This run uses the IHP SG13G2 PDK with a modified .lib file. The gates' delay, capacitance and power values were changed, so the results differ from those of the original IHP SG13G2. The other PDK files (.lef, .gds, wire RC) are unchanged.

File: src/rtl/axi_ral_reg_slave.sv
// rtl/axi_ral_reg_slave.sv - AXI3 slave register block with independent write and read FSMs
module axi_ral_reg_slave #(
    parameter int                ADDR_W    = 32,
    parameter int                ID_W      = 4,
    parameter int                NUM_REGS  = 16,
    parameter logic [ADDR_W-1:0] BASE_ADDR = '0,
    parameter logic [31:0]       ID_VALUE  = 32'hA11C_0001
) (
    input  logic              aclk,
    input  logic              aresetn,
    input  logic              awvalid,
    output logic              awready,
    input  logic [ADDR_W-1:0] awaddr,
    input  logic [3:0]        awlen,
    input  logic [2:0]        awsize,
    input  logic [1:0]        awburst,
    input  logic [1:0]        awlock,
    input  logic [3:0]        awcache,
    input  logic [2:0]        awprot,
    input  logic [ID_W-1:0]   awid,
    input  logic              wvalid,
    output logic              wready,
    input  logic [31:0]       wdata,
    input  logic [3:0]        wstrb,
    input  logic              wlast,
    input  logic [ID_W-1:0]   wid,
    output logic              bvalid,
    input  logic              bready,
    output logic [1:0]        bresp,
    output logic [ID_W-1:0]   bid,
    input  logic              arvalid,
    output logic              arready,
    input  logic [ADDR_W-1:0] araddr,
    input  logic [3:0]        arlen,
    input  logic [2:0]        arsize,
    input  logic [1:0]        arburst,
    input  logic [1:0]        arlock,
    input  logic [3:0]        arcache,
    input  logic [2:0]        arprot,
    input  logic [ID_W-1:0]   arid,
    output logic              rvalid,
    input  logic              rready,
    output logic [31:0]       rdata,
    output logic [1:0]        rresp,
    output logic              rlast,
    output logic [ID_W-1:0]   rid
);
    localparam int              IDX_W = $clog2(NUM_REGS);
    localparam logic [ADDR_W:0] LO    = {1'b0, BASE_ADDR};
    localparam logic [ADDR_W:0] HI    = LO + (ADDR_W+1)'(NUM_REGS * 4);

    typedef enum logic [1:0] {W_IDLE, W_DATA, W_RESP} w_state_t;
    typedef enum logic       {R_IDLE, R_DATA} r_state_t;

    // Addresses carry an extra MSB so INCR overflow lands out of range instead of wrapping
    function automatic logic in_range(input logic [ADDR_W:0] a);
        return (a >= LO) && (a < HI);
    endfunction

    function automatic logic [IDX_W-1:0] reg_idx(input logic [ADDR_W:0] a);
        return IDX_W'((a - LO) >> 2);
    endfunction

    function automatic logic bad_cmd(input logic [2:0] size, input logic [1:0] burst,
                                     input logic [1:0] lsb);
        return (size != 3'b010) || burst[1] || (lsb != 2'b00);
    endfunction

    logic [31:0] regs [NUM_REGS];

    w_state_t        w_state;
    logic [ADDR_W:0] wr_addr;
    logic [3:0]      wr_len;
    logic [4:0]      wr_beat;
    logic            wr_incr;
    logic            wr_err;
    logic            w_beat_err;
    logic [IDX_W-1:0] w_idx;

    r_state_t        r_state;
    logic [ADDR_W:0] rd_addr;
    logic [3:0]      rd_len;
    logic [3:0]      rd_beat;
    logic            rd_incr;
    logic            rd_err;
    logic [ADDR_W:0] ld_addr;
    logic            ld_err;
    logic [IDX_W-1:0] ld_idx;
    logic [31:0]     ld_data;

    logic unused_ok;
    assign unused_ok = ^{awlock, awcache, awprot, wid, arlock, arcache, arprot};

    always_comb begin
        w_idx      = reg_idx(wr_addr);
        w_beat_err = !in_range(wr_addr) || (wr_beat > {1'b0, wr_len})
                   || (wlast != (wr_beat == {1'b0, wr_len}));
    end

    // The beat about to be loaded onto R: beat 0 straight from AR, later beats from the next address
    always_comb begin
        if (r_state == R_IDLE) begin
            ld_addr = {1'b0, araddr};
            ld_err  = bad_cmd(arsize, arburst, araddr[1:0]);
        end else begin
            ld_addr = rd_incr ? rd_addr + (ADDR_W+1)'(4) : rd_addr;
            ld_err  = rd_err;
        end
        ld_err  = ld_err || !in_range(ld_addr);
        ld_idx  = reg_idx(ld_addr);
        ld_data = ld_err ? 32'h0 : ((ld_idx == '0) ? ID_VALUE : regs[ld_idx]);
    end

    always_ff @(posedge aclk or negedge aresetn) begin
        if (!aresetn) begin
            w_state <= W_IDLE;
            awready <= 1'b0;
            wready  <= 1'b0;
            bvalid  <= 1'b0;
            bresp   <= 2'b00;
            bid     <= '0;
            wr_addr <= '0;
            wr_len  <= '0;
            wr_beat <= '0;
            wr_incr <= 1'b0;
            wr_err  <= 1'b0;
            for (int i = 0; i < NUM_REGS; i++) regs[i] <= '0;
        end else begin
            case (w_state)
                W_IDLE: begin
                    if (!awready) begin
                        awready <= 1'b1;
                    end else if (awvalid) begin
                        awready <= 1'b0;
                        wready  <= 1'b1;
                        wr_addr <= {1'b0, awaddr};
                        wr_len  <= awlen;
                        wr_beat <= '0;
                        wr_incr <= (awburst == 2'b01);
                        wr_err  <= bad_cmd(awsize, awburst, awaddr[1:0]);
                        bid     <= awid;
                        w_state <= W_DATA;
                    end
                end
                W_DATA: begin
                    if (wvalid) begin
                        // Once any beat errs, the rest of the burst is discarded
                        if (!wr_err && !w_beat_err && (w_idx != '0)) begin
                            for (int b = 0; b < 4; b++)
                                if (wstrb[b]) regs[w_idx][8*b +: 8] <= wdata[8*b +: 8];
                        end
                        wr_err <= wr_err || w_beat_err;
                        if (wr_beat != 5'h1f) wr_beat <= wr_beat + 5'd1;
                        if (wr_incr) wr_addr <= wr_addr + (ADDR_W+1)'(4);
                        if (wlast) begin
                            wready  <= 1'b0;
                            bvalid  <= 1'b1;
                            bresp   <= (wr_err || w_beat_err) ? 2'b10 : 2'b00;
                            w_state <= W_RESP;
                        end
                    end
                end
                W_RESP: begin
                    if (bready) begin
                        bvalid  <= 1'b0;
                        awready <= 1'b1;
                        w_state <= W_IDLE;
                    end
                end
                default: w_state <= W_IDLE;
            endcase
        end
    end

    always_ff @(posedge aclk or negedge aresetn) begin
        if (!aresetn) begin
            r_state <= R_IDLE;
            arready <= 1'b0;
            rvalid  <= 1'b0;
            rdata   <= '0;
            rresp   <= 2'b00;
            rlast   <= 1'b0;
            rid     <= '0;
            rd_addr <= '0;
            rd_len  <= '0;
            rd_beat <= '0;
            rd_incr <= 1'b0;
            rd_err  <= 1'b0;
        end else begin
            case (r_state)
                R_IDLE: begin
                    if (!arready) begin
                        arready <= 1'b1;
                    end else if (arvalid) begin
                        arready <= 1'b0;
                        rd_addr <= ld_addr;
                        rd_len  <= arlen;
                        rd_beat <= '0;
                        rd_incr <= (arburst == 2'b01);
                        rd_err  <= bad_cmd(arsize, arburst, araddr[1:0]);
                        rid     <= arid;
                        rvalid  <= 1'b1;
                        rdata   <= ld_data;
                        rresp   <= ld_err ? 2'b10 : 2'b00;
                        rlast   <= (arlen == 4'd0);
                        r_state <= R_DATA;
                    end
                end
                R_DATA: begin
                    if (rready) begin
                        if (rlast) begin
                            rvalid  <= 1'b0;
                            rlast   <= 1'b0;
                            arready <= 1'b1;
                            r_state <= R_IDLE;
                        end else begin
                            rd_addr <= ld_addr;
                            rd_beat <= rd_beat + 4'd1;
                            rdata   <= ld_data;
                            rresp   <= ld_err ? 2'b10 : 2'b00;
                            rlast   <= ((rd_beat + 4'd1) == rd_len);
                        end
                    end
                end
                default: r_state <= R_IDLE;
            endcase
        end
    end
endmodule

File: config.mk
export PLATFORM = ihp-sg13g2
export DESIGN_NAME = axi_ral_reg_slave
export DESIGN_NICKNAME = d
export VERILOG_FILES = /design/src/rtl/axi_ral_reg_slave.sv
export SDC_FILE = /design/constraint.sdc
export NUM_CORES = 1
export LEC_CHECK = 0
export BUFFER_PORTS_ARGS = -buffer_cell sg13g2_buf_2
export CAP_MARGIN = 20
export CORE_MARGIN = 20
export CORE_UTILIZATION = 50
export CTS_CLUSTER_DIAMETER = 30
export DETAILED_ROUTE_END_ITERATION = 10
export GPL_TIMING_DRIVEN = 0
export HOLD_SLACK_MARGIN = 0.03
export LIB_FILES = /design/modified/sg13g2_stdcell_typ_1p20V_25C.lib
export PLACE_DENSITY = 0.7
export REMOVE_ABC_BUFFERS = 1
export SLEW_MARGIN = 20
export SYNTH_ARGS = -nofsm -noshare
export SYNTH_HDL_FRONTEND = slang
export SYNTH_SLANG_ARGS = --single-unit
File: constraint.sdc
create_clock -name aclk -period 6.5 [get_ports aclk]
set_input_delay 1.95 -clock aclk [delete_from_list [all_inputs] [get_ports aclk]]
set_output_delay 1.95 -clock aclk [all_outputs]
set_load 0.005 [all_outputs]
File: ihp-sg13g2_excerpts/config.mk
# Excerpt of ihp-sg13g2/config.mk
# The design's config.mk overrides what is set with ?=.
export DONT_USE_CELLS += \
sg13g2_lgcp_1 \
sg13g2_sighold \
sg13g2_slgcp_1 \
sg13g2_dfrbp_2
export CORE_MARGIN ?= 17.5
export PLACE_DENSITY ?= 0.65
export MIN_ROUTING_LAYER    ?= Metal2
export MAX_ROUTING_LAYER    ?= Metal5
File: ihp-sg13g2_excerpts/tech.lef
# Excerpt of ihp-sg13g2/lef/sg13g2_tech.lef
LAYER Metal1
  TYPE ROUTING ;
  DIRECTION HORIZONTAL ;
  PITCH 0.42 ;
  WIDTH 0.16 ;
END Metal1
LAYER Metal2
  TYPE ROUTING ;
  DIRECTION VERTICAL ;
  PITCH 0.48 ;
  WIDTH 0.20 ;
END Metal2
LAYER Metal3
  TYPE ROUTING ;
  DIRECTION HORIZONTAL ;
  PITCH 0.42 ;
  WIDTH 0.20 ;
END Metal3
LAYER Metal4
  TYPE ROUTING ;
  DIRECTION VERTICAL ;
  PITCH 0.48 ;
  WIDTH 0.20 ;
END Metal4
LAYER Metal5
  TYPE ROUTING ;
  DIRECTION HORIZONTAL ;
  PITCH 0.42 ;
  WIDTH 0.20 ;
END Metal5
# Excerpt of ihp-sg13g2/lef/sg13g2_stdcell.lef
SITE CoreSite
  CLASS CORE ;
  SIZE 0.48 BY 3.78 ;
END CoreSite
File: ihp-sg13g2_excerpts/setRC.tcl
# Excerpt of ihp-sg13g2/setRC.tcl
# kohm/um and pF/um, for estimates until the routed wires are extracted.
set_layer_rc -layer Metal2 -resistance 2.53519E-03 -capacitance 1.69121E-04
set_layer_rc -layer Metal3 -resistance 1.54329E-03 -capacitance 1.82832E-04
set_layer_rc -layer Metal4 -resistance 6.31424E-04 -capacitance 1.66454E-04
set_layer_rc -layer Metal5 -resistance 6.84051E-04 -capacitance 8.57431E-05
set_wire_rc -signal -resistance 2.07259E-03 -capacitance 1.73072E-04
set_wire_rc -clock -resistance 2.48603E-03 -capacitance 1.44812E-04
File: ihp-sg13g2_excerpts/modified/cells.lib
/* modified .lib: these are not the original PDK's values */
/* Excerpt of the modified library that the flow read. Cells: for some kinds of gate, the type with
   the most instances after synthesis of the first run. Some cells of the worst setup path after
   synthesis of the first run are included. Delay tables are given for some arcs of that path, cut
   to the rows and columns near its slews and loads. Of an arc's conditions, only those that set its
   delay on the path are kept. The other tables are samples, cut to their first index points. Other
   cells, attributes and tables are omitted. */
/* /design/modified/sg13g2_stdcell_typ_1p20V_25C.lib (modified) */
library (sg13g2_stdcell_typ_1p20V_25C) {
  delay_model : table_lookup;
  capacitive_load_unit (1,pf);
  leakage_power_unit : "1pW";
  time_unit : "1ns";
  voltage_unit : "1V";
  input_threshold_pct_fall : 50;
  input_threshold_pct_rise : 50;
  nom_voltage : 1.2;
  output_threshold_pct_fall : 50;
  output_threshold_pct_rise : 50;
  slew_lower_threshold_pct_fall : 20;
  slew_lower_threshold_pct_rise : 20;
  slew_upper_threshold_pct_fall : 80;
  slew_upper_threshold_pct_rise : 80;
  power_lut_template (POWER_7x7ds1) {
    variable_1 : input_transition_time;
    variable_2 : total_output_net_capacitance;
  }
  lu_table_template (TIMING_DELAY_7x7ds1) {
    variable_1 : input_net_transition;
    variable_2 : total_output_net_capacitance;
  }
  power_lut_template (passive_POWER_7x1ds1) {
    variable_1 : input_transition_time;
  }
  cell (sg13g2_a21oi_1) {
    area : 9.072;
    cell_leakage_power : 113.332;
    pin (Y) {
      direction : "output";
      function : "!((A1*A2)+B1)";
    }
    pin (A1) {
      direction : "input";
      capacitance : 0.0030742;
    }
    pin (A2) {
      direction : "input";
      capacitance : 0.00311048;
    }
    pin (B1) {
      direction : "input";
      capacitance : 0.00293586;
    }
  }
  cell (sg13g2_a221oi_1) {
    area : 14.5152;
    pin (Y) {
      direction : "output";
      function : "!((A1*A2)+(B1*B2)+C1)";
      timing () {
        related_pin : "A2";
        timing_sense : negative_unate;
        timing_type : combinational;
        when : "(A1 * B1 * !B2 * !C1)";
        cell_rise (TIMING_DELAY_7x7ds1) {
          index_1 ("0.0186, 0.0966");
          index_2 ("0.001, 0.0234");
          values ( \
            "0.136414, 0.366021", \
            "0.171221, 0.402273" \
          );
        }
      }
    }
    pin (A1) {
      direction : "input";
      capacitance : 0.00302588;
    }
    pin (A2) {
      direction : "input";
      capacitance : 0.00306252;
    }
    pin (B1) {
      direction : "input";
      capacitance : 0.00298302;
    }
    pin (B2) {
      direction : "input";
      capacitance : 0.003081;
    }
    pin (C1) {
      direction : "input";
      capacitance : 0.00291302;
    }
  }
  cell (sg13g2_and2_1) {
    area : 9.072;
    cell_leakage_power : 144.491;
    pin (X) {
      direction : "output";
      function : "(A*B)";
      timing () {
        related_pin : "A";
        timing_sense : positive_unate;
        timing_type : combinational;
        cell_rise (TIMING_DELAY_7x7ds1) {
          index_1 ("0.0186, 0.0966");
          index_2 ("0.001, 0.0234");
          values ( \
            "0.0550269, 0.112118", \
            "0.0817444, 0.139643" \
          );
        }
      }
    }
    pin (A) {
      direction : "input";
      capacitance : 0.00261884;
    }
    pin (B) {
      direction : "input";
      capacitance : 0.0026122;
    }
  }
  cell (sg13g2_buf_1) {
    area : 7.2576;
    cell_leakage_power : 68.3965;
    pin (X) {
      direction : "output";
      function : "A";
      timing () {
        related_pin : "A";
        timing_sense : positive_unate;
        timing_type : combinational;
        cell_rise (TIMING_DELAY_7x7ds1) {
          index_1 ("0.0186, 0.0966");
          index_2 ("0.001, 0.0234");
          values ( \
            "0.057156, 0.132612", \
            "0.0954204, 0.171612" \
          );
        }
      }
    }
    pin (A) {
      direction : "input";
      capacitance : 0.00230866;
    }
  }
  cell (sg13g2_dfrbpq_1) {
    area : 48.9888;
    cell_leakage_power : 469.675;
    pin (Q) {
      direction : "output";
      function : "IQ";
      timing () {
        related_pin : "CLK";
        timing_sense : non_unate;
        timing_type : rising_edge;
        cell_rise (TIMING_DELAY_7x7ds1) {
          index_1 ("0.0186, 0.0966");
          index_2 ("0.001, 0.0234");
          values ( \
            "0.211021, 0.299101", \
            "0.261742, 0.350598" \
          );
        }
      }
    }
    pin (CLK) {
      direction : "input";
      capacitance : 0.00276968;
      internal_power () {
        rise_power (passive_POWER_7x1ds1) {
          index_1 ("0.0186, 0.0966");
          values ( \
            "0.0108259, 0.0104473" \
          );
        }
      }
    }
    pin (D) {
      direction : "input";
      capacitance : 0.00141962;
    }
    pin (RESET_B) {
      direction : "input";
      capacitance : 0.00508666;
    }
    ff (IQ,IQN) {
      clear : "RESET_B'";
      clocked_on : "CLK";
      next_state : "D";
    }
  }
  cell (sg13g2_inv_1) {
    area : 5.4432;
    cell_leakage_power : 35.9118;
    pin (Y) {
      direction : "output";
      function : "!(A)";
      timing () {
        related_pin : "A";
        timing_sense : negative_unate;
        timing_type : combinational;
        cell_rise (TIMING_DELAY_7x7ds1) {
          index_1 ("0.0186, 0.0966");
          index_2 ("0.001, 0.0234, 0.039");
          values ( \
            "0.0275567, 0.113762, 0.171704", \
            "0.0533768, 0.170688, 0.230938" \
          );
        }
      }
    }
    pin (A) {
      direction : "input";
      capacitance : 0.00321154;
    }
  }
  cell (sg13g2_mux2_1) {
    area : 18.144;
    cell_leakage_power : 251.266;
    pin (X) {
      direction : "output";
      function : "(!S*A0)+(S*A1)";
      internal_power () {
        related_pin : "S";
        rise_power (POWER_7x7ds1) {
          index_1 ("0.0186, 0.0966");
          index_2 ("0.001, 0.0234, 0.039");
          values ( \
            "0.0106198, 0.0110651, 0.0110973", \
            "0.010513, 0.0109357, 0.011004" \
          );
        }
      }
    }
    pin (A0) {
      direction : "input";
      capacitance : 0.00305861;
    }
    pin (A1) {
      direction : "input";
      capacitance : 0.00317307;
    }
    pin (S) {
      direction : "input";
      capacitance : 0.00555534;
    }
  }
  cell (sg13g2_mux4_1) {
    area : 38.1024;
    pin (X) {
      direction : "output";
      function : "(A0*(!S0*!S1))+(A1*(S0*!S1))+(A2*(!S0*S1))+(A3*(S0*S1))";
      timing () {
        related_pin : "S0";
        timing_sense : negative_unate;
        timing_type : combinational;
        when : "(A2 * !A3 * S1)";
        cell_fall (TIMING_DELAY_7x7ds1) {
          index_1 ("0.174, 0.3294");
          index_2 ("0.001, 0.0234, 0.039");
          values ( \
            "0.3298, 0.432308, 0.482976", \
            "0.376997, 0.479262, 0.529725" \
          );
        }
      }
    }
    pin (A0) {
      direction : "input";
      capacitance : 0.00306064;
    }
    pin (A1) {
      direction : "input";
      capacitance : 0.00303571;
    }
    pin (A2) {
      direction : "input";
      capacitance : 0.00305916;
    }
    pin (A3) {
      direction : "input";
      capacitance : 0.00312709;
    }
    pin (S0) {
      direction : "input";
      capacitance : 0.00907366;
    }
    pin (S1) {
      direction : "input";
      capacitance : 0.00551985;
    }
  }
  cell (sg13g2_nand2_1) {
    area : 7.2576;
    cell_leakage_power : 70.6837;
    pin (Y) {
      direction : "output";
      function : "!(A*B)";
      timing () {
        related_pin : "A";
        timing_sense : negative_unate;
        timing_type : combinational;
        cell_rise (TIMING_DELAY_7x7ds1) {
          index_1 ("0.0186, 0.0966");
          index_2 ("0.001, 0.0234, 0.039");
          values ( \
            "0.0240811, 0.0920719, 0.137902", \
            "0.0463279, 0.137284, 0.184748" \
          );
        }
      }
    }
    pin (A) {
      direction : "input";
      capacitance : 0.00259734;
    }
    pin (B) {
      direction : "input";
      capacitance : 0.00268031;
    }
  }
  cell (sg13g2_nor2_1) {
    area : 7.2576;
    cell_leakage_power : 66.3388;
    pin (Y) {
      direction : "output";
      function : "!(A+B)";
      timing () {
        related_pin : "A";
        timing_sense : negative_unate;
        timing_type : combinational;
        cell_rise (TIMING_DELAY_7x7ds1) {
          index_1 ("0.0186, 0.0966, 0.174");
          index_2 ("0.001, 0.0234");
          values ( \
            "0.0398505, 0.164271", \
            "0.0623301, 0.193838", \
            "0.0745446, 0.219636" \
          );
        }
      }
    }
    pin (A) {
      direction : "input";
      capacitance : 0.003588;
    }
    pin (B) {
      direction : "input";
      capacitance : 0.00344449;
    }
  }
  cell (sg13g2_o21ai_1) {
    area : 9.072;
    cell_leakage_power : 98.7792;
    pin (Y) {
      direction : "output";
      function : "!((A1+A2)*B1)";
      timing () {
        related_pin : "A2";
        timing_sense : negative_unate;
        timing_type : combinational;
        cell_fall (TIMING_DELAY_7x7ds1) {
          index_1 ("0.0966, 0.174");
          index_2 ("0.001, 0.0234");
          values ( \
            "0.0913458, 0.246362", \
            "0.109896, 0.288572" \
          );
        }
      }
      internal_power () {
        related_pin : "B1";
        rise_power (POWER_7x7ds1) {
          index_1 ("0.0186, 0.0966");
          index_2 ("0.001, 0.0234");
          values ( \
            "0.00222672, 0.00290197", \
            "0.00202507, 0.00259164" \
          );
        }
      }
    }
    pin (A1) {
      direction : "input";
      capacitance : 0.0028321;
    }
    pin (A2) {
      direction : "input";
      capacitance : 0.0028061;
    }
    pin (B1) {
      direction : "input";
      capacitance : 0.00269609;
    }
  }
  cell (sg13g2_or3_1) {
    area : 12.7008;
    cell_leakage_power : 132.896;
    pin (X) {
      direction : "output";
      function : "(A+B+C)";
      timing () {
        related_pin : "A";
        timing_sense : positive_unate;
        timing_type : combinational;
        cell_rise (TIMING_DELAY_7x7ds1) {
          index_1 ("0.0186, 0.0966");
          index_2 ("0.001, 0.0234, 0.039");
          values ( \
            "0.0826322, 0.169212, 0.225161", \
            "0.134966, 0.222051, 0.277948" \
          );
        }
      }
    }
    pin (A) {
      direction : "input";
      capacitance : 0.00259423;
    }
    pin (B) {
      direction : "input";
      capacitance : 0.00252763;
    }
    pin (C) {
      direction : "input";
      capacitance : 0.00240308;
    }
  }
  cell (sg13g2_tielo) {
    area : 7.2576;
    cell_leakage_power : 40.4936;
    pin (L_LO) {
      direction : "output";
      function : "0";
    }
  }
  cell (sg13g2_xnor2_1) {
    area : 14.5152;
    cell_leakage_power : 165.552;
    pin (Y) {
      direction : "output";
      function : "!(A^B)";
      timing () {
        related_pin : "A";
        timing_sense : non_unate;
        timing_type : combinational;
        cell_rise (TIMING_DELAY_7x7ds1) {
          index_1 ("0.0186, 0.0966, 0.174");
          index_2 ("0.001, 0.0234");
          values ( \
            "0.0663632, 0.227426", \
            "0.0999641, 0.266671", \
            "0.120838, 0.300568" \
          );
        }
      }
    }
    pin (A) {
      direction : "input";
      capacitance : 0.0069148;
    }
    pin (B) {
      direction : "input";
      capacitance : 0.00625862;
    }
  }
}
The following results are with the modified .lib, not the original.
# After elaboration in Yosys (flattened, before gate mapping)
# Index checks and enable logic that the tools add are counted.
[word_totals] out_inout_bits=50 register_bits=652 elab_cells=221
[classes] n_lt_le_gt_ge=6 bitwise=3 mux=108 eq_ne=22 reduce_logical=39 add_sub_neg=4
[op_table] op="512-bit two-way mux" count=13
[op_table] op="512-bit bitwise mux" count=4
[op_table] op="32-bit demux with 4-bit select" count=4
[op_table] op="33-bit two-way mux" count=10
[op_table] op="32-bit two-way mux" count=9
[op_table] op="33-bit one-hot mux with 2 select lines" count=2
[op_table] op="32-bit binary-select mux with 4-bit select" count=1
[op_table] op="33-bit by 3-bit adder with 33-bit output, second input constant" count=2
[op_table] op="33-bit by 7-bit less-than comparator with 1-bit output, second input constant" count=2
[op_table] op="32-bit one-hot mux with 2 select lines" count=1
[op_table] op="1-bit two-way mux" count=30
[op_table] op="24-bit two-way mux" count=1
[op_table] op="2-bit inequality test, second input constant" count=12
[op_table] op="2-bit two-way mux" count=11
[op_table] op="5-bit two-way mux" count=4
[op_table] op="5-bit AND reduction" count=4
[op_table] op="16-bit two-way mux" count=1
[op_table] op="4-bit two-way mux" count=4
[op_table] op="1-bit one-hot mux with 2 select lines" count=8
[op_table] op="4-bit AND reduction" count=4
[op_table] op="3-bit AND reduction" count=5
[op_table] op="5-bit >= comparator, second input constant" count=2
[op_table] op="4-bit NOT with 5-bit output" count=2
[op_table] op="5-bit one-hot mux with 2 select lines" count=1
[op_table] op="24 further kinds" count=45

# Longest topological paths before layout
# Gate-level depths: netlist of the first run.
[depth] depth_word=22 mapped_depth=15 ltp_nobuf=8

# Least setup slack after synthesis of the first run
# No wires, ideal clock.
[synth_timing] kind="input-to-reg" startpoint="in araddr[2]" endpoint="reg rdata[12]" arrival_time_ns=3.392 setup_slack_ns=2.935 cell_stages=8 required_ns=6.327 cell_sequence="buf_1 mux2_1 buf_2 buf_4 buf_2 mux4_1 a221oi_1 o21ai_1"
[synth_between] elab_chain_len=10
[synth_lines] element="start, declared" line_no="33" source="input logic [ADDR_W-1:0] araddr,"
[synth_lines] element="33-bit two-way mux (*)" line_no="102" source="if (r_state == R_IDLE) begin"
[synth_lines] element="branches (longest 5 deep; another with 33-bit by 7-bit less-than comparator with 1-bit output)"
[synth_lines] element="32-bit two-way mux (*)" line_no="111" source="ld_data = ld_err ? 32'h0 : ((ld_idx == '0) ? ID_VALUE : regs[ld_idx]);"
[synth_lines] element="32-bit two-way mux, on equally long branches" line_no="211, 194"
[synth_lines] element="32-bit two-way mux, on equally long branches" line_no="210, 192"
[synth_lines] element="32-bit one-hot mux with 2 select lines (*)" line_no="190" source="case (r_state)"
[synth_lines] element="end signal, assigned" line_no="203" source="rdata <= ld_data;"
[synth_lines] element="end signal, assigned" line_no="219" source="rdata <= ld_data;"
[synth_lines] element="end, declared" line_no="43" source="output logic [31:0] rdata,"
# Mark *: on every way between the ends. The select of a mux whose other input is x is not followed.
# A chain may end at the register's enable or synchronous reset.

# Worst setup path in the final report of the first run
[layout_timing] startpoint="in araddr[4]" endpoint="reg rdata[21]"
# The elaborated chain is that of the path after synthesis.

# Use of the excerpt's cells after synthesis of the first run
[synth_cells_by_type] cell_type="dfrbpq_1" count=614 total_area_um2=30079.1
[synth_cells_by_type] cell_type="mux2_1" count=612 total_area_um2=11104.1
[synth_cells_by_type] cell_type="buf_1" count=163 total_area_um2=1183.0
[synth_cells_by_type] cell_type="nor2_1" count=158 total_area_um2=1146.7
[synth_cells_by_type] cell_type="o21ai_1" count=151 total_area_um2=1369.9
[synth_cells_by_type] cell_type="nand2_1" count=124 total_area_um2=899.9
[synth_cells_by_type] cell_type="a21oi_1" count=110 total_area_um2=997.9
[synth_cells_by_type] cell_type="inv_1" count=51 total_area_um2=277.6
[synth_cells_by_type] cell_type="mux4_1" count=49 total_area_um2=1867.0
[synth_cells_by_type] cell_type="and2_1" count=36 total_area_um2=326.6
[synth_cells_by_type] cell_type="a221oi_1" count=33 total_area_um2=479.0
[synth_cells_by_type] cell_type="xnor2_1" count=10 total_area_um2=145.2
[synth_cells_by_type] cell_type="or3_1" count=10 total_area_um2=127.0
[synth_cells_by_type] cell_type="tielo" count=1 total_area_um2=7.3
[synth_cells_by_type] cell_type="types not in the excerpt (25)" count=624 total_area_um2=7324.4
[synth_cells_by_type] cell_type="total" count=2746 total_area_um2=57334.7

# Worst setup path after synthesis of the first run, arc by arc
# No wires, ideal clock.
[synth_launch] kind="input-to-reg" port_arrival_ns=1.9500
[synth_path_arcs] cell_type="buf_1" pins="A->X" edge_in_out="rise->rise" input_slew_ns=0.0000 fanout=6 load_pF=0.0188 arc_delay_ns=0.1078
[synth_path_arcs] cell_type="mux2_1" pins="A0->X" edge_in_out="rise->rise" input_slew_ns=0.0979 fanout=1 load_pF=0.0027 arc_delay_ns=0.1504
[synth_path_arcs] cell_type="buf_2" pins="A->X" edge_in_out="rise->rise" input_slew_ns=0.0473 fanout=4 load_pF=0.0134 arc_delay_ns=0.1024
[synth_path_arcs] cell_type="buf_4" pins="A->X" edge_in_out="rise->rise" input_slew_ns=0.0462 fanout=10 load_pF=0.0770 arc_delay_ns=0.1702
[synth_path_arcs] cell_type="buf_2" pins="A->X" edge_in_out="rise->rise" input_slew_ns=0.1053 fanout=10 load_pF=0.1000 arc_delay_ns=0.2782
[synth_path_arcs] cell_type="mux4_1" pins="S0->X" edge_in_out="rise->fall" input_slew_ns=0.2433 fanout=1 load_pF=0.0030 arc_delay_ns=0.3601
[synth_path_arcs] cell_type="a221oi_1" pins="A2->Y" edge_in_out="fall->rise" input_slew_ns=0.0536 fanout=1 load_pF=0.0030 arc_delay_ns=0.1722
[synth_path_arcs] cell_type="o21ai_1" pins="A2->Y" edge_in_out="rise->fall" input_slew_ns=0.1243 fanout=1 load_pF=0.0014 arc_delay_ns=0.1011
[synth_path_end] arrival_time_ns=3.3924 required_ns=6.3270 setup_slack_ns=2.9347

The following results are with the modified .lib, not the original.
==> flow_metrics.py, run 1 <==
metrics = {
    "worst_setup_path": {
        "endpoint_kind": "register",
        "critPathBufInv": 7,
        "cp.arrival_ns": 5.61,
        "crit_required_ns": 6.77,
        "critPathKind": "input port to register",
        "max_stage_delay_ns": 0.46,
        "critPathSlowestCell": "buf_1",
        "crit_family": "buffers and inverters",
        "rr_startpoint": "r_state",
        "crit_chain": "buf_2 -> buf_1 -> nor2_1 -> buf_1 -> a21o_1 -> buf_1 -> buf_1 -> nand2_1 -> buf_1 -> buf_1 -> o21ai_1 -> nor4_2 -> a21oi_2 -> o21ai_1",
        "worst_setup_path_start_kind": "input port",
        "critPathMaxFanout": 8,
        "cp-startpoint": "araddr[4]",
        "cp_common_cell": "buf_1",
    },
    "clock_network": {
        "postCtsHoldBufs": 0,
        "cts_inserted_buffers": 213,
        "cts_sinks": 614,
        "cts_resized": 0,
        "htreeDepth": 5,
        "cts-root-buf": "buf_16",
        "cts_tree": "done",
        "path_clk_slew_ns": 0.03,
        "cts_max_path_buffers": 4,
        "cts_setup_buffers": 0,
        "clock_latency_ns": 0.48,
    },
    "global_routing": {
        "track_usage": 0.119,
        "grt_pass1_wl_um": 196000,
        "first_global_vias": 24450,
        "antenna_found_initial": 1,
        "grt-ovfl-total": 0,
        "grt_start_max_net_pins": 17,
    },
    "detailed_routing": {
        "ant_nets": 0,
        "routed_via_density": 7.30,
        "routedWlPerCell_um": 40.6,
        "drt-total-wl_um": 133000,
        "num_vias": 23885,
        "route.detailed.drc": 0,
        "first_pass_iters": 5,
        "drt_first_iter_violations": 1755,
    },
    "sta": {
        "skew_ns": 0.0161,
        "rsz0062_at_grt": "no",
        "slew_viol_final": 0,
        "max_slew_margin": 0.573,
        "hold_viol": 0,
        "post-route-min-period_ns": 5.34,
        "timing.final.crit_share": 0.822,
        "whs_ns": 0.381,
        "max_freq_mhz": 187,
        "worst_pin_slew_ns": 1.07,
        "drv_fanout": 1,
        "setup_viol": 0,
    },
    "yosys": {
        "synth-main-ff-cell": "dfrbpq_1",
        "yosysUniqueCellTypes": 39,
        "synth_compound_area_frac": 0.0679,
        "synthMuxAreaShare": 0.226,
        "yosysSeqAreaShare": 0.525,
        "synth.cell_area_um2": 57300,
        "syn_inst": 2746,
        "synth-simple-area-share": 0.107,
        "ys_warn_count": 1,
        "ys_ff_latch": 614,
        "syn_avg_cell_area_um2": 20.9,
        "synth_xor_area_frac": 0.00481,
        "synth_comb_area_leader": "multiplexers",
    },
    "pwr": {
        "p_leak_nw": 2460,
        "p_sw_frac": 0.248,
        "power_density_nw_per_um2": 229,
        "power_frac_seq": 0.351,
        "power.switching_mw": 3.94,
        "ir_worst_vdd_uv": 5160,
        "intPower_mw": 11.9,
        "pwr-share-comb": 0.212,
        "power.total_mw": 15.9,
        "clkPwrFrac": 0.437,
    },
    "hold_path": {
        "hold_path_class": "register to register",
        "worstHoldStart": "rdata[26]",
    },
    "layout": {
        "syn2layout_area_growth_pct": 20.8,
        "drive_gt1_frac": 0.170,
        "nets": 3308,
        "fin_area_um2": 69300,
        "antennaDiodeCount": 0,
        "final_cells": 3271,
    },
    "placed_design": {
        "hpwlAfterDp_um": 95600,
        "placedCellCount": 2937,
        "port_buffers": 181,
        "gp_congestion": 0.540,
        "postPlaceCellArea_um2": 57900,
    },
    "die": {
        "coreArea_um2": 113000,
        "io_pins": 206,
        "taps": 0,
        "fp-row-count": 88,
        "die_x_um": 379,
        "start_util": 0.509,
        "die_h_um": 379,
        "die-area_um2": 143000,
    },
    "status": {
        "violations": "max-fanout violations",
        "status": "finished, violations left",
    },
    "flow_run": {
        "cap_violations": 0,
    },
}
[Yosys cell counts (2+ instances only)]
master	number	area, µm²
dfrbpq_1	614	30100
mux2_1	612	11100
buf_1	163	1180
nor2_1	158	1150
o21ai_1	151	1370
nand2_1	124	900
buf_2	112	1020
nand3_1	112	1020
a21oi_1	110	998
a22oi_1	57	618
inv_1	51	278
mux4_1	49	1870
nand4_1	40	435
nand2b_1	37	336
and2_1	36	327
a221oi_1	33	479
buf_8	33	778
nor4_1	33	359
buf_4	32	464
nor3_1	30	272
nor2b_1	24	218
a21oi_2	20	290
and3_1	16	203
nor4_2	15	327
a21o_1	11	140
and4_1	10	145
or3_1	10	127
xnor2_1	10	145
xor2_1	9	131
nand3b_1	8	102
or2_1	8	72.6
buf_16	5	227
or4_1	4	58.1
nor3_2	3	49.0
and3_2	2	25.4
[flip-flops by register name (all words and copies together) (netlist names), 2 cells and up]
| register | count |
|---|---|
| regs | 480 |
| rdata | 32 |
| rd_addr | 31 |
| wr_addr | 31 |
| wr_beat | 5 |
| bid | 4 |
| rd_beat | 4 |
| rd_len | 4 |
| rid | 4 |
| wr_len | 4 |
| w_state | 2 |
[area by class of cell]
| class | instances | area, µm² |
|---|---|---|
| clock buffer | 300 | 11100 |
| clock inverter | 34 | 294 |
| fill | 5110 | 43300 |
| inverter | 51 | 278 |
| multi-input combinational | 1734 | 23300 |
| sequential | 614 | 30100 |
| tie | 2 | 14.5 |
| timing repair buffer | 536 | 4220 |
[worst min-delay path, cell delays in order, from the launching register on]
cell,delay [ns]
dfrbpq_1,0.23
nand2_1,0.04
o21ai_1,0.06
[through the flow]
step	setup WS, ns	TNS (ns)	util
floorplan	0.573	0	-
global route	1.10	0	0.615
finish	1.16	0	0.615
detailed placement	0.775	0	0.514
global placement	-4.58	-3137.90	0.491
CTS	1.32	0	0.615
[placed cells by master, fill, tap and decap left out, types with 40 or more instances in the layout]
cell type	Yosys	final
dfrbpq_1	614	614
mux2_1	612	612
buf_1	163	355
buf_2	112	231
buf_16	5	218
nor2_1	158	158
o21ai_1	151	151
nand2_1	124	124
nand3_1	112	112
a21oi_1	110	110
a22oi_1	57	57
inv_1	51	51
mux4_1	49	49
nand4_1	40	40
[per-layer routing]
layer	global-route usage	vias up	wire [µm]
Metal5	0.000166	-	192
Metal4	0.00578	18	6370
Metal3	0.189	869	59300
Metal2	0.289	11744	66900
Metal1	-	11254	-
[path summary, 6_finish.rpt]
path / depth (start not counted) / slack (ns) / endpoint
setup / recovery: 14 / 1.16 / rdata[21]
hold / removal: 2 / 0.38 / rdata[26]
setup reg to reg: 16 / 1.51 / rdata[21]
hold reg to reg: 2 / 0.38 / rdata[26]
max in group asynchronous: 6 / 3.20 / regs[101]
min in group asynchronous: 3 / 2.19 / wr_beat[2]
[power groups by stage]
stage / combinational, mW / sequential (mW) / clock (mW)
6_report: 3.37 / 5.57 / 6.93
3_3_place_gp: 3.89 / 5.78 / 0
4_1_cts: 3.31 / 5.57 / 6.93
5_1_grt: 3.57 / 5.59 / 7.11
2_1_floorplan: 2.60 / 5.59 / 0
3_5_place_dp: 3.29 / 5.60 / 0
[logic make-up (layout without fill, tap and decap cells)]
family | count (synthesis) | after routing
AOI/OAI and AO/OA | 382 | 382
xor gates and xnor gates | 19 | 19
buffers and inverters | 397 | 921
DFF | 614 | 614
muxes | 661 | 661
other | 1 | 2
and+or+nand+nor | 672 | 672
Note: power is estimated with default switching activity, not from simulation.
==> run 2, diff against run 1 <==
Settings changed: ABC_AREA set to 1, PLACE_DENSITY 0.7 to 0.73.
Clock period 6.5 ns to 4.7 ns, I/O delays scaled along.
The following results are with the modified .lib, not the original.
==> run 2 against run 1 <==
Compared with the run above: the flow still finishes with violations (max-fanout violations); worst setup slack got worse by 0.90 ns; clock-buffer cell count decreased by 28; register-to-register slack got worse by 1.3 ns; cell area increased by 0.65%; sequential power increased by 38%; flip-flop and latch count unchanged; die area decreased by 1.9%; critical path depth increased by 6; combinational power increased by 41%; critical path type is now register to register; critical endpoint is now rdata[15]; largest cell class unchanged.
==> flow_metrics.py, run 2 <==
metrics = {
    "pwr": {
        "power_density_nw_per_um2": 312,
        "ir_worst_vdd_uv": 14200,
        "p_leak_nw": 2220,
        "power.total_mw": 21.7,
    },
    "yosys": {
        "synth-main-ff-cell": "dfrbpq_1",
        "yosysUniqueCellTypes": 33,
        "synthTopCellsByArea": "dfrbpq_1, nand2_1, o21ai_1",
        "synth_area_leader_cell": "dfrbpq_1",
        "synth.cell_area_um2": 56100,
        "syn_avg_cell_area_um2": 15.0,
        "synth_top_area_frac": 0.536,
        "ys_warn_count": 1,
        "ys_ff_latch": 614,
        "yosysSeqAreaShare": 0.536,
        "synth_common_cells": "nand2_1, dfrbpq_1, o21ai_1",
        "synth.most_common_cell": "nand2_1",
        "syn_inst": 3738,
    },
    "clock_network": {
        "cts_resized": 0,
        "cts-root-buf": "buf_16",
        "postCtsHoldBufs": 0,
        "cts_max_path_buffers": 4,
        "cts_tree": "done",
        "cts_setup_buffers": 0,
        "cts_sinks": 614,
        "path_clk_slew_ns": 0.03,
        "htreeDepth": 5,
        "cts_inserted_buffers": 207,
        "clock_latency_ns": 0.48,
    },
    "detailed_routing": {
        "drt_first_iter_violations": 1916,
        "ant_nets": 0,
        "wl_metal2_um": 64200,
        "routed_via_density": 6.56,
        "num_vias": 29159,
        "highest_layer": "Metal5",
        "wl_metal3_um": 61100,
        "drt-total-wl_um": 136000,
        "route.detailed.drc": 0,
        "routedWlPerCell_um": 30.5,
        "metal4_length_um": 10000,
        "first_pass_iters": 5,
    },
    "global_routing": {
        "track_usage": 0.122,
        "grt_start_max_net_pins": 17,
        "first_global_vias": 28560,
        "antenna_found_initial": 0,
        "grt_pass1_wl_um": 205000,
        "grt-ovfl-total": 0,
    },
    "layout": {
        "top_register": "regs",
        "largestRegisters": "regs x480, rdata x32",
        "final_common_cell": "nand2_1",
        "largest_register_ffs": 480,
        "fin_area_um2": 69700,
        "fin_util": 0.634,
        "drive_gt1_frac": 0.120,
        "antennaDiodeCount": 0,
        "nets": 4491,
        "layout_common_cells": "nand2_1, dfrbpq_1, o21ai_1",
        "syn2layout_area_growth_pct": 24.2,
        "final_cells": 4448,
    },
    "worst_setup_path": {
        "r2r_slack_ns": 0.26,
        "endpoint_kind": "register",
        "cp.arrival_ns": 4.75,
        "crit_required_ns": 5.01,
        "critPathKind": "register to register",
        "r2r_end": "rdata[15]",
        "rr_startpoint": "r_state",
        "worst_setup_path_start_kind": "register",
        "worst-r2r-cell-count": 20,
        "critPathMaxFanout": 8,
    },
    "sta": {
        "max_freq_mhz": 225,
        "setup_tns_ns": 0,
        "worst_pin_slew_ns": 0.427,
        "timing.final.crit_share": 0.945,
        "post-route-min-period_ns": 4.44,
        "hold_viol": 0,
        "drv_fanout": 1,
        "setup_ws_ns": 0.259,
        "setup_viol": 0,
        "slew_viol_final": 0,
        "skew_ns": 0.0117,
        "whs_ns": 0.370,
        "rsz0062_at_grt": "no",
        "max_slew_margin": 0.830,
    },
    "hold_path": {
        "min_to": "rdata[2]",
        "hold_path_class": "register to register",
        "hold_depth": 2,
        "worstHoldStart": "rdata[2]",
    },
    "placed_design": {
        "gp_congestion": 0.551,
        "place_ws_ns": -0.0838,
        "postPlaceCellArea_um2": 58700,
        "hpwlAfterDp_um": 97600,
        "port_buffers": 181,
        "placedCellCount": 4126,
    },
    "status": {
        "status": "finished, violations left",
        "violations": "max-fanout violations",
    },
    "die": {
        "coreArea_um2": 110000,
        "die-area_um2": 141000,
        "fp-row-count": 87,
        "io_pins": 206,
        "taps": 0,
        "die_h_um": 375,
        "die_x_um": 375,
        "start_util": 0.510,
    },
    "flow_run": {
        "cap_violations": 0,
    },
}
==> run 2: cell types whose count changed in the layout (fill, tap and decap cells not counted), moves of 24 or more <==
cell | before | now
a221oi_1 | 33 | 3
nor4_1 | 33 | 8
and2_1 | 36 | 68
mux4_1 | 49 | 0
nand2_1 | 124 | 1104
nor2b_1 | 24 | 53
buf_1 | 355 | 538
o21ai_1 | 151 | 572
mux2_1 | 612 | 17
buf_2 | 231 | 207
nand3_1 | 112 | 351
a21oi_1 | 110 | 84
inv_1 | 51 | 148
==> run 2: per-layer routing <==
layer | vias to the layer above | global-route usage
Metal1 | 14143 | -
Metal2 | 13640 | 0.294
Metal3 | 1354 | 0.197
Metal4 | 22 | 0.00749
Metal5 | - | 0.000240
==> run 2: worst max path at each step <==
stage                   start        end  slack (ns)
floorplan           araddr[2]  rdata[19]       -7.48
global route          r_state  rdata[13]        0.07
CTS                   r_state  rdata[13]        0.31
detailed placement  araddr[4]  rdata[13]       -0.08
finish                r_state  rdata[15]        0.26
global placement      r_state  rdata[20]      -21.75
==> run 2: worst max-delay path, stage by stage (launching register included) <==
cell	delay (ns)
dfrbpq_1	0.29
buf_1	0.23
inv_1	0.11
buf_1	0.20
buf_1	0.21
nand2b_1	0.10
nand2_1	0.15
buf_1	0.22
buf_1	0.24
inv_1	0.20
buf_1	0.26
buf_1	0.26
buf_1	0.29
buf_1	0.28
nor3_1	0.11
nor3_2	0.11
buf_1	0.23
buf_2	0.28
buf_1	0.25
nand3_1	0.17
nand2_1	0.06
==> run 2: area by class of cell <==
type,instances,area (µm²)
Fill cell,5282,40300
Inverter,154,849
Tie cell,2,14.5
Sequential cell,614,30100
Multi-Input combinational cell,2636,22200
Clock buffer,272,10600
Clock inverter,50,425
Timing Repair Buffer,720,5560
==> run 2: where the power goes <==
| group | internal, mW | switching (mW) |
|---|---|---|
| clock | 6.80 | 2.51 |
| sequential | 7.46 | 0.214 |
| combinational | 1.50 | 3.26 |
==> run 2: kinds of logic after synthesis <==
family / count (synthesis) / share of synthesized area
xor+xnor: 5 / 0.00129
buf+inv: 487 / 0.0686
mux: 17 / 0.00550
flops: 614 / 0.536
simple gates: 1882 / 0.267
compound gates: 732 / 0.121
other cells: 1 / 0.000129
==> run 3, diff against run 2 <==
Settings changed: RECOVER_POWER set to 100.
The following results are with the modified .lib, not the original.
==> run 3 against run 2 <==
Compared with the run above: the run still ends with max-fanout violations unresolved; maximum frequency is 0.54% higher; clock skew barely moved; combinational power about the same.
==> flow_metrics.py, run 3 (synthesized netlist as in run 2, its figures left out) <==
metrics = {
    "placed_design": {
        "hpwlAfterDp_um": 97600,
        "gp_congestion": 0.551,
        "postPlaceCellArea_um2": 58700,
        "port_buffers": 181,
    },
    "pwr": {
        "p_leak_nw": 2230,
        "power.total_mw": 21.7,
        "ir_worst_vdd_uv": 14100,
        "power_density_nw_per_um2": 312,
    },
    "global_routing": {
        "antenna_found_initial": 0,
        "grt_pass1_wl_um": 205000,
        "track_usage": 0.122,
        "grt-ovfl-total": 0,
        "grt_start_max_net_pins": 17,
        "first_global_vias": 28560,
    },
    "layout": {
        "top_register": "regs",
        "layout_common_cells": "nand2_1, dfrbpq_1, buf_1",
        "fin_area_um2": 69600,
        "syn2layout_area_growth_pct": 24.0,
        "largestRegisters": "regs x480, rdata x32",
        "fill_cells": 5307,
        "final_common_cell": "nand2_1",
        "nets": 4491,
        "drive_gt1_frac": 0.107,
        "fin_util": 0.632,
        "largest_register_ffs": 480,
        "antennaDiodeCount": 0,
    },
    "flow_run": {
        "cap_violations": 0,
    },
    "detailed_routing": {
        "route.detailed.drc": 0,
        "first_pass_iters": 5,
        "routed_via_density": 6.56,
        "ant_nets": 0,
        "routedWlPerCell_um": 30.4,
        "drt-total-wl_um": 135000,
        "num_vias": 29159,
        "drt_first_iter_violations": 1914,
    },
    "worst_setup_path": {
        "cp.arrival_ns": 4.72,
        "critPathMaxFanout": 8,
        "worst-r2r-cell-count": 20,
        "rr_startpoint": "r_state",
        "crit_required_ns": 5.01,
        "critPathKind": "register to register",
        "worst_setup_path_start_kind": "register",
        "r2r_slack_ns": 0.28,
        "r2r_end": "rdata[15]",
        "crit_path_end": "rdata[15]",
        "endpoint_kind": "register",
        "cp-startpoint": "r_state",
    },
    "hold_path": {
        "hold_path_class": "register to register",
        "hold_depth": 2,
    },
    "sta": {
        "post-route-min-period_ns": 4.42,
        "drv_fanout": 1,
        "max_slew_margin": 0.774,
        "slew_viol_final": 0,
        "hold_viol": 0,
        "skew_ns": 0.0115,
        "timing.final.crit_share": 0.940,
        "worst_pin_slew_ns": 0.568,
        "rsz0062_at_grt": "no",
        "setup_viol": 0,
        "max_freq_mhz": 226,
    },
    "die": {
        "die_x_um": 375,
        "fp-row-count": 87,
        "taps": 0,
        "io_pins": 206,
        "start_util": 0.510,
        "die-area_um2": 141000,
        "die_h_um": 375,
        "coreArea_um2": 110000,
    },
    "clock_network": {
        "cts_max_path_buffers": 4,
        "cts_inserted_buffers": 207,
        "postCtsHoldBufs": 0,
        "clock_latency_ns": 0.48,
        "cts_sinks": 614,
        "cts_tree": "done",
        "path_clk_slew_ns": 0.03,
        "cts-root-buf": "buf_16",
        "htreeDepth": 5,
    },
    "status": {
        "violations": "max-fanout violations",
        "status": "finished, violations left",
    },
}
-- run 3: changes by cell type in the layout (fill, tap and decap cells not counted), moves of 2 or more --
| cell | change |
|---|---|
| nor3_2 | -3 |
| buf_1 | +53 |
| nor2_1 | +2 |
| nor3_1 | +3 |
| buf_2 | -53 |
| nor2_2 | -2 |
-- run 3: critical path: stages (launching register included) --
cell,delay [ns]
dfrbpq_1,0.29
buf_1,0.23
inv_1,0.11
buf_1,0.20
buf_1,0.20
nand2b_1,0.11
nand2_1,0.15
buf_1,0.22
buf_1,0.25
inv_1,0.20
buf_1,0.25
buf_1,0.25
buf_1,0.29
buf_1,0.28
nor3_1,0.11
nor3_2,0.11
buf_1,0.23
buf_2,0.28
buf_1,0.24
nand3_1,0.17
nand2_1,0.06
-- run 3: stage by stage --
| stage | setup WS, ns | hold WS [ns] | setup TNS [ns] | instances |
|---|---|---|---|---|
| after floorplan | -7.48 | 0.357 | -240.02 | 3406 |
| after global placement | -21.75 | 0.360 | -4384.56 | 3587 |
| after detailed placement | -0.0838 | 0.362 | -0.522 | 4126 |
| after CTS | 0.307 | 0.373 | 0 | 4448 |
| after global routing | 0.0655 | 0.381 | 0 | 4448 |
| final | 0.283 | 0.366 | 0 | 4448 |
-- run 3: layer usage --
metal / wire length (µm) / GRT usage
Metal2: 64400 / 0.294
Metal3: 60900 / 0.197
Metal4: 9770 / 0.00749
Metal5: 292 / 0.000240
-- run 3: worst min-delay path by stage --
stage	startpoint	to
6_report	rdata[2]	rdata[2]
5_1_grt	rdata[18]	rdata[18]
4_1_cts	rdata[30]	rdata[30]
3_5_place_dp	rdata[30]	rdata[30]
3_3_place_gp	rdata[25]	rdata[25]
2_1_floorplan	regs[416]	regs[416]
-- run 3: final cells by class --
class,instances,area (µm²),area share
Clock inverter,50,425,0.00610
Multi-Input combinational cell,2636,22200,0.318
Sequential cell,614,30100,0.432
Timing Repair Buffer,720,5460,0.0785
Inverter,154,847,0.0122
Clock buffer,272,10600,0.152
Tie cell,2,14.5,0.000209
-- run 3: report_power, final --
| group | switching [mW] | internal (mW) | total, mW |
|---|---|---|---|
| clock | 2.51 | 6.80 | 9.31 |
| combinational | 3.26 | 1.48 | 4.74 |
| sequential | 0.212 | 7.46 | 7.67 |
-- run 3: what timing repair did --
item / 4_1_cts / 5_1_grt
setup buffers: 0 / 0
resized for setup: 0 / 1
setup endpoints to repair: 0 / 8
